<file path="src/rtl/simon_pkg.sv">
// Shared constants, FSM encoding and z-sequence helper for the Simon128/128
// round-key scheduler.
//   SIMON_ROUNDS : number of round keys generated and streamed (68)
//   SIMON_WORD   : key-word width (64)
//   SIMON_Z2     : z2 constant sequence, consumed LSB-first
//   SIMON_ZLEN   : period of the z sequence (62)
package simon_pkg;

    localparam int SIMON_ROUNDS = 68;
    localparam int SIMON_WORD   = 64;
    localparam logic [63:0] SIMON_Z2 = 64'h7369f885192c0ef5;
    localparam int SIMON_ZLEN   = 62;

    localparam int SIMON_IDX_W = $clog2(SIMON_ROUNDS);
    localparam logic [SIMON_IDX_W-1:0] SIMON_LAST = SIMON_IDX_W'(SIMON_ROUNDS - 1);

    typedef enum logic [1:0] {
        ST_EMPTY  = 2'd0,
        ST_EXPAND = 2'd1,
        ST_READY  = 2'd2
    } ks_state_e;

    // z2 bit for expansion step i; i only reaches 65, so a single
    // conditional subtract is enough to wrap modulo the sequence period.
    function automatic logic z2_bit(input logic [SIMON_IDX_W-1:0] i);
        logic [SIMON_IDX_W-1:0] j;
        j = (i >= SIMON_IDX_W'(SIMON_ZLEN)) ? (i - SIMON_IDX_W'(SIMON_ZLEN)) : i;
        return SIMON_Z2[j[5:0]];
    endfunction

endpackage

</file>
<file path="src/rtl/simon_ks_step.sv">
// One Simon128/128 key-expansion step (purely combinational):
//   k_i2 = ~k_i ^ 3 ^ zbit ^ ROTR(k_i1,3) ^ ROTR(k_i1,4)
// Ports:
//   k_i   : key word k[i]
//   k_i1  : key word k[i+1]
//   zbit  : z2 sequence bit for step i
//   k_i2  : resulting key word k[i+2]
module simon_ks_step
    import simon_pkg::*;
(
    input  logic [SIMON_WORD-1:0] k_i,
    input  logic [SIMON_WORD-1:0] k_i1,
    input  logic                  zbit,
    output logic [SIMON_WORD-1:0] k_i2
);

    logic [SIMON_WORD-1:0] rot3;
    logic [SIMON_WORD-1:0] rot4;

    assign rot3 = {k_i1[2:0], k_i1[SIMON_WORD-1:3]};
    assign rot4 = {k_i1[3:0], k_i1[SIMON_WORD-1:4]};

    assign k_i2 = ~k_i ^ SIMON_WORD'(3) ^ {{(SIMON_WORD-1){1'b0}}, zbit} ^ rot3 ^ rot4;

endmodule

</file>
<file path="src/rtl/simon_key_sched.sv">
// Round-key generator and buffer for the Simon128/128 iterative core.
// key_load captures a 128-bit master key and expands it into 68 round keys
// (one per cycle); start then streams one key per clock in forward (encrypt)
// or reverse (decrypt) order, aligned with the core's round counter.
// Ports:
//   clk, rst   : clock, synchronous active-high reset
//   zeroize    : (only with SIMON_KS_ZEROIZE_EN) wipe buffer and shadows
//   key_load   : capture key_in ([63:0]=k0, [127:64]=k1) and expand
//   key_ready  : all round keys valid in the buffer
//   start      : begin streaming (shared with the core's load pulse)
//   encNdec    : sampled at start; 1 = forward order, 0 = reverse order
//   round_key  : key for the current core round (0 when idle)
//   key_valid  : round_key carries a streamed key
//   rnd_last   : round_key is the final key of the stream
// Optional build macro: SIMON_KS_ZEROIZE_EN adds the zeroize input.
module simon_key_sched
    import simon_pkg::*;
(
    input  logic                    clk,
    input  logic                    rst,
`ifdef SIMON_KS_ZEROIZE_EN
    input  logic                    zeroize,
`endif
    input  logic                    key_load,
    input  logic [2*SIMON_WORD-1:0] key_in,
    output logic                    key_ready,
    input  logic                    start,
    input  logic                    encNdec,
    output logic [SIMON_WORD-1:0]   round_key,
    output logic                    key_valid,
    output logic                    rnd_last
);

    ks_state_e state_q, state_d;

    // Round-key buffer and expansion shadows: deliberately not reset.
    logic [SIMON_WORD-1:0]  mem_q [SIMON_ROUNDS];
    logic [SIMON_WORD-1:0]  ka_q, kb_q, k_new;

    logic [SIMON_IDX_W-1:0] wptr_q, wptr_d;
    logic [SIMON_IDX_W-1:0] idx_q, idx_d;
    logic [SIMON_IDX_W-1:0] rcnt_q, rcnt_d;
    logic                   streaming_q, streaming_d;
    logic                   dir_q, dir_d;
    logic                   start_ok;
    logic [SIMON_IDX_W-1:0] zidx;

    // Expansion step i writes mem[i+2], so the z index trails wptr by two.
    assign zidx = wptr_q - SIMON_IDX_W'(2);

    simon_ks_step u_step (
        .k_i  (ka_q),
        .k_i1 (kb_q),
        .zbit (z2_bit(zidx)),
        .k_i2 (k_new)
    );

    // key_load wins over a coincident start.
    assign start_ok = start && !key_load && (state_q == ST_READY);

    always_comb begin
        state_d = state_q;
        wptr_d  = wptr_q;
        case (state_q)
            ST_EXPAND: begin
                wptr_d = wptr_q + SIMON_IDX_W'(1);
                if (wptr_q == SIMON_LAST) begin
                    state_d = ST_READY;
                end
            end
            default: ;
        endcase
        if (key_load) begin
            state_d = ST_EXPAND;
            wptr_d  = SIMON_IDX_W'(2);
        end
`ifdef SIMON_KS_ZEROIZE_EN
        if (zeroize) begin
            state_d = ST_EMPTY;
            wptr_d  = '0;
        end
`endif
    end

    always_comb begin
        streaming_d = streaming_q;
        idx_d       = idx_q;
        rcnt_d      = rcnt_q;
        dir_d       = dir_q;
        if (streaming_q) begin
            idx_d  = dir_q ? (idx_q + SIMON_IDX_W'(1)) : (idx_q - SIMON_IDX_W'(1));
            rcnt_d = rcnt_q + SIMON_IDX_W'(1);
            if (rcnt_q == SIMON_LAST) begin
                // Park the pointers in range once the stream is over.
                streaming_d = 1'b0;
                idx_d       = '0;
                rcnt_d      = '0;
            end
        end
        if (start_ok) begin
            streaming_d = 1'b1;
            idx_d       = encNdec ? '0 : SIMON_LAST;
            rcnt_d      = '0;
            dir_d       = encNdec;
        end
        if (key_load) begin
            streaming_d = 1'b0;
            idx_d       = '0;
            rcnt_d      = '0;
        end
`ifdef SIMON_KS_ZEROIZE_EN
        if (zeroize) begin
            streaming_d = 1'b0;
            idx_d       = '0;
            rcnt_d      = '0;
        end
`endif
    end

    always_ff @(posedge clk) begin
        if (rst) begin
            state_q     <= ST_EMPTY;
            wptr_q      <= '0;
            idx_q       <= '0;
            rcnt_q      <= '0;
            streaming_q <= 1'b0;
            dir_q       <= 1'b0;
        end else begin
            state_q     <= state_d;
            wptr_q      <= wptr_d;
            idx_q       <= idx_d;
            rcnt_q      <= rcnt_d;
            streaming_q <= streaming_d;
            dir_q       <= dir_d;
        end
    end

    always_ff @(posedge clk) begin
`ifdef SIMON_KS_ZEROIZE_EN
        if (zeroize) begin
            for (int i = 0; i < SIMON_ROUNDS; i++) begin
                mem_q[i] <= '0;
            end
            ka_q <= '0;
            kb_q <= '0;
        end else
`endif
        if (key_load) begin
            mem_q[0] <= key_in[SIMON_WORD-1:0];
            mem_q[1] <= key_in[2*SIMON_WORD-1:SIMON_WORD];
            ka_q     <= key_in[SIMON_WORD-1:0];
            kb_q     <= key_in[2*SIMON_WORD-1:SIMON_WORD];
        end else if (state_q == ST_EXPAND && !rst) begin
            mem_q[wptr_q] <= k_new;
            ka_q          <= kb_q;
            kb_q          <= k_new;
        end
    end

    assign key_ready = (state_q == ST_READY);
    assign key_valid = streaming_q;
    assign rnd_last  = streaming_q && (rcnt_q == SIMON_LAST);
    assign round_key = streaming_q ? mem_q[idx_q] : '0;

endmodule

</file>
<file path="config.mk">
export PLATFORM = ihp-sg13g2
export DESIGN_NAME = simon_key_sched
export DESIGN_NICKNAME = d
export VERILOG_FILES = /design/src/rtl/simon_pkg.sv /design/src/rtl/simon_ks_step.sv /design/src/rtl/simon_key_sched.sv
export SDC_FILE = /design/constraint.sdc
export NUM_CORES = 2
export LEC_CHECK = 0
export BUFFER_PORTS_ARGS = -buffer_cell sg13g2_buf_4
export CORE_ASPECT_RATIO = 1.4
export CORE_MARGIN = 25
export CORE_UTILIZATION = 45
export DETAILED_ROUTE_END_ITERATION = 10
export GPL_TIMING_DRIVEN = 1
export SLEW_MARGIN = 20
export SYNTH_ARGS = -nofsm -noshare
export SYNTH_HDL_FRONTEND = slang
export SYNTH_MEMORY_MAX_BITS = 65536
export SYNTH_SLANG_ARGS = --single-unit
</file>
<file path="constraint.sdc">
create_clock -name clk -period 2.2 [get_ports clk]
set_input_delay 0.11 -clock clk [delete_from_list [all_inputs] [get_ports clk]]
set_output_delay 0.11 -clock clk [all_outputs]
set_load 0.1 [all_outputs]
</file>
==> flow_results.xml <==
<?xml version="1.0" encoding="UTF-8"?>
<metrics>
  <group name="power_and_ir_drop">
    <metric name="cell_internal_pwr" unit="mW">168</metric>
    <metric name="powerDensity" unit="nW/um^2">427</metric>
    <metric name="share_clk_of_total_power" unit="%">37.8</metric>
    <metric name="net-switching-power" unit="mW">37.2</metric>
    <metric name="combPwrFrac" unit="%">7.0</metric>
    <metric name="power.static_leakage" unit="nW">27400</metric>
    <metric name="ir_worst_vdd" unit="V">0.0177</metric>
    <metric name="share_seq_of_total_power" unit="%">55.2</metric>
    <metric name="power.share.switching" unit="%">18.1</metric>
  </group>
  <group name="placement">
    <metric name="placed_cells_incl_taps" unit="">24600</metric>
    <metric name="placement.setup.worst_slack" unit="ns">-0.476</metric>
    <metric name="dpl-instance-area" unit="um^2">431000</metric>
    <metric name="place_congestion" unit="">0.493</metric>
    <metric name="detailed_place_hpwl" unit="mm">787</metric>
    <metric name="port_buffers" unit="">199</metric>
  </group>
  <group name="clock_network">
    <metric name="h-tree-depth" unit="">7</metric>
    <metric name="cts_tree" unit="">built</metric>
    <metric name="cts.sinks" unit="">4512</metric>
    <metric name="cts_inserted_buffers" unit="">702</metric>
    <metric name="cts_root_buf" unit="">buf_16</metric>
    <metric name="clockBufferDepth" unit="">4</metric>
    <metric name="clk_pin_slew" unit="ns">0.03</metric>
    <metric name="insertion_delay_of_the_later_clocked_pin_in_the_worst_skew_pair" unit="ns">0.57</metric>
  </group>
  <group name="timing">
    <metric name="finalCritPeriodShare" unit="%">130</metric>
    <metric name="slew-limit-headroom" unit="%">56.2</metric>
    <metric name="setup_slack" unit="ns">-0.652</metric>
    <metric name="finalClockSkew" unit="ns">0.0260</metric>
    <metric name="worst-slew-pin-transition" unit="ns">1.10</metric>
    <metric name="finalHoldViolCount" unit="">0</metric>
    <metric name="pins_over_their_fanout_limit" unit="">14</metric>
    <metric name="final_max_slew_viol_count" unit="">0</metric>
    <metric name="setup_tns" unit="ns">-27.67</metric>
    <metric name="achievable-frequency" unit="MHz">351</metric>
    <metric name="rsz0062_at_grt" unit="">true</metric>
    <metric name="final-setup-viol-count" unit="">64</metric>
    <metric name="min_period" unit="ns">2.85</metric>
  </group>
  <group name="layout">
    <metric name="net_count_reported_at_finish" unit="">25900</metric>
    <metric name="ff_latch_area" unit="um^2">221000</metric>
    <metric name="postLayoutCellArea" unit="um^2">481000</metric>
    <metric name="post_route_cells_drive_above_1_share" unit="%">11.4</metric>
    <metric name="multi_input_comb_area" unit="um^2">136000</metric>
    <metric name="number_of_fill_cells" unit="">43600</metric>
    <metric name="finished_layout_cells" unit="">25900</metric>
    <metric name="finalCoreUtilization" unit="%">55.9</metric>
    <metric name="area.growth.synth_to_final" unit="%">23.8</metric>
  </group>
  <group name="die">
    <metric name="die_height" unit="mm">1.15</metric>
    <metric name="design.die.area" unit="um^2">961000</metric>
    <metric name="ios" unit="">200</metric>
    <metric name="row_count" unit="">290</metric>
    <metric name="core" unit="um^2">860000</metric>
    <metric name="initial_utilization" unit="%">45.2</metric>
    <metric name="tap_cells" unit="">0</metric>
    <metric name="die_w" unit="um">836</metric>
  </group>
  <group name="drt">
    <metric name="post_drt_via_cell_ratio" unit="">6.41</metric>
    <metric name="ant_nets" unit="">0</metric>
    <metric name="drt-wirelength-per-cell" unit="um">39.1</metric>
    <metric name="detail_route.drc_violations" unit="">0</metric>
    <metric name="drt_first_iter_violations" unit="">13400</metric>
    <metric name="route.final.wire_length" unit="mm">1010</metric>
    <metric name="vias" unit="">166000</metric>
    <metric name="drt_first_pass_iters" unit="">5</metric>
  </group>
  <group name="worst_hold_path">
    <metric name="hp-start" unit="">mem_q[8][38]</metric>
    <metric name="hold_path_class" unit="">register to register</metric>
  </group>
  <group name="run_status">
    <metric name="violations" unit="">max-fanout violations, negative setup slack</metric>
    <metric name="status" unit="">complete, but fails checks</metric>
  </group>
  <group name="global_routing">
    <metric name="grt_pass1_vias" unit="">158000</metric>
    <metric name="grt_max_degree" unit="">17</metric>
    <metric name="grt_pass1_wl" unit="mm">1400</metric>
    <metric name="grt-ovfl-total" unit="">0</metric>
    <metric name="antenna_found_initial" unit="">51</metric>
    <metric name="grt.total_usage" unit="%">12.9</metric>
  </group>
  <group name="synthesis">
    <metric name="syn_inst" unit="">18400</metric>
    <metric name="synth.yosys.warnings" unit="">1</metric>
    <metric name="avg_synthesized_cell_area" unit="um^2">21.1</metric>
    <metric name="synth-seq-cells" unit="">4512</metric>
    <metric name="synth_cell_type_count" unit="">39</metric>
    <metric name="synth.cell_area" unit="um^2">389000</metric>
    <metric name="post_synthesis_sequential_area_ratio" unit="%">56.9</metric>
  </group>
  <group name="critical_path">
    <metric name="timing.critical_path.fanout_max" unit="">5</metric>
    <metric name="worstPathArrival" unit="ns">2.74</metric>
    <metric name="worst_ep_required_time" unit="ns">2.09</metric>
    <metric name="worstSetupPathType" unit="">register to output port</metric>
    <metric name="setup.worst_path.start_class" unit="">register</metric>
    <metric name="crit_end_category" unit="">output port</metric>
    <metric name="r2r_start" unit="">state_q[1]</metric>
  </group>
  <group name="flow_run">
    <metric name="cap_violations" unit="">0</metric>
  </group>
</metrics>
-- logic make-up (layout without fill, tap and decap cells) --
kind of cell | Yosys count | count (layout) | synth area share (%)
AND/OR/NAND/NOR | 5088 | 5088 | 9.69
XOR/XNOR | 145 | 145 | 0.541
flip-flops | 4512 | 4512 | 56.9
other | 1 | 4548 | 0.00187
buffers and inverters | 2182 | 5100 | 8.33
multiplexers | 1363 | 1363 | 12.3
AO/OA/AOI/OAI | 5139 | 5139 | 12.2
-- cells in the final DEF, fill, tap and decap left out, types with 40 or more instances in the layout --
cell | netlist | routed
a21oi_1 | 685 | 644
a21oi_2 | 0 | 41
a22oi_1 | 424 | 424
buf_1 | 518 | 2070
buf_16 | 74 | 1021
buf_2 | 454 | 688
buf_4 | 523 | 542
buf_8 | 564 | 462
dfrbpq_1 | 4512 | 4507
dlygate4sd3_1 | 0 | 266
mux2_1 | 197 | 194
mux4_1 | 1166 | 1166
nand2_1 | 4131 | 4071
nand2_2 | 33 | 93
nand2b_1 | 66 | 63
nor2_1 | 672 | 655
nor2b_1 | 48 | 40
o21ai_1 | 4003 | 4003
tiehi | 1 | 4512
xnor2_1 | 138 | 138
-- critical path: stages, from the launching register on --
cell and delay [ns]:
dfrbpq_2 0.23, buf_16 0.11, buf_16 0.08, buf_16 0.07
buf_16 0.07, mux4_1 0.21, a22oi_1 0.12, nand2_2 0.09
a22oi_1 0.19, buf_2 0.14, nand2_2 0.07, a22oi_1 0.36
buf_2 0.21, inv_4 0.04, buf_8 0.08, buf_16 0.08
-- per-layer routing --
metal	up-vias	routed length, um	global-route usage [%]
Metal5	-	1910	0.0571
Metal4	127	73500	1.10
Metal3	6336	419000	19.4
Metal2	79900	518000	32.4
Metal1	79600	-	-
-- cells in the mapped netlist, drive strengths merged --
master,number,area (um^2)
mux2,197,3570
a22oi,424,4600
nor2,678,4940
nand4,7,76.2
inv,49,269
and3,2,25.4
nor3,32,312
or3,6,76.2
buf,2133,32100
or2,8,72.6
nand2,4164,30300
or4,1,14.5
a21o,7,88.9
xnor2,138,2000
nand3,15,136
o21ai,4003,36300
a221oi,20,290
nand2b,66,599
and4,3,43.5
and2,39,354
nor2b,50,461
tiehi,1,7.26
nor4,14,185
mux4,1166,44400
dfrbpq,4512,221000
xor2,7,102
a21oi,685,6210
nand3b,3,38.1
-- stage by stage --
stage | hold WS (ns) | total power, mW
3_3_place_gp | 0.270 | 128
6_report | 0.279 | 205
2_1_floorplan | 0.224 | 121
3_5_place_dp | 0.275 | 128
5_1_grt | 0.00841 | 209
4_1_cts | 0.000525 | 204
-- cell type report --
cell class | count | share of cell area (%)
Sequential cell | 4512 | 45.9
Multi-Input combinational cell | 11700 | 28.3
Timing Repair Buffer | 4271 | 11.5
Clock buffer | 778 | 7.33
Tie cell | 4512 | 6.81
Inverter | 49 | 0.0796
Antenna cell | 36 | 0.0407
Clock inverter | 2 | 0.00226
-- timing repair --
| item | in CTS | in global routing |
|---|---|---|
| setup endpoints to repair | 165 | 429 |
| setup buffers | 89 | 130 |
| hold endpoints to repair | 286 | 3 |
| hold buffers | 263 | 3 |
| pin swaps | 211 | 172 |
| resized for setup | 733 | 277 |
-- power groups by stage --
stage               logic [mW]  clock network [mW]  registers (mW)
floorplan                 7.72                   0             114
global placement          13.5                   0             114
detailed placement        13.6                   0             114
CTS                       14.0                77.2             113
global route              15.6                80.1             113
finish                    14.4                77.6             113
-- sequential cells by signal, indices dropped and copies added, names as in the netlist, named ones only --
signal,cells
ka_q,64
rcnt_q,7
mem_q,4352
wptr_q,7
dir_q,1
key_valid,1
idx_q,7
state_q,2
kb_q,64
-- final timing paths --
kind                   end  slack [ns]  depth (start not counted)
min           mem_q[8][38]        0.28                          2
max reg2reg  mem_q[52][47]        0.16                         10
min reg2reg   mem_q[8][38]        0.28                          2
max          round_key[16]       -0.65                         15
(Power assumes the default switching activity.)
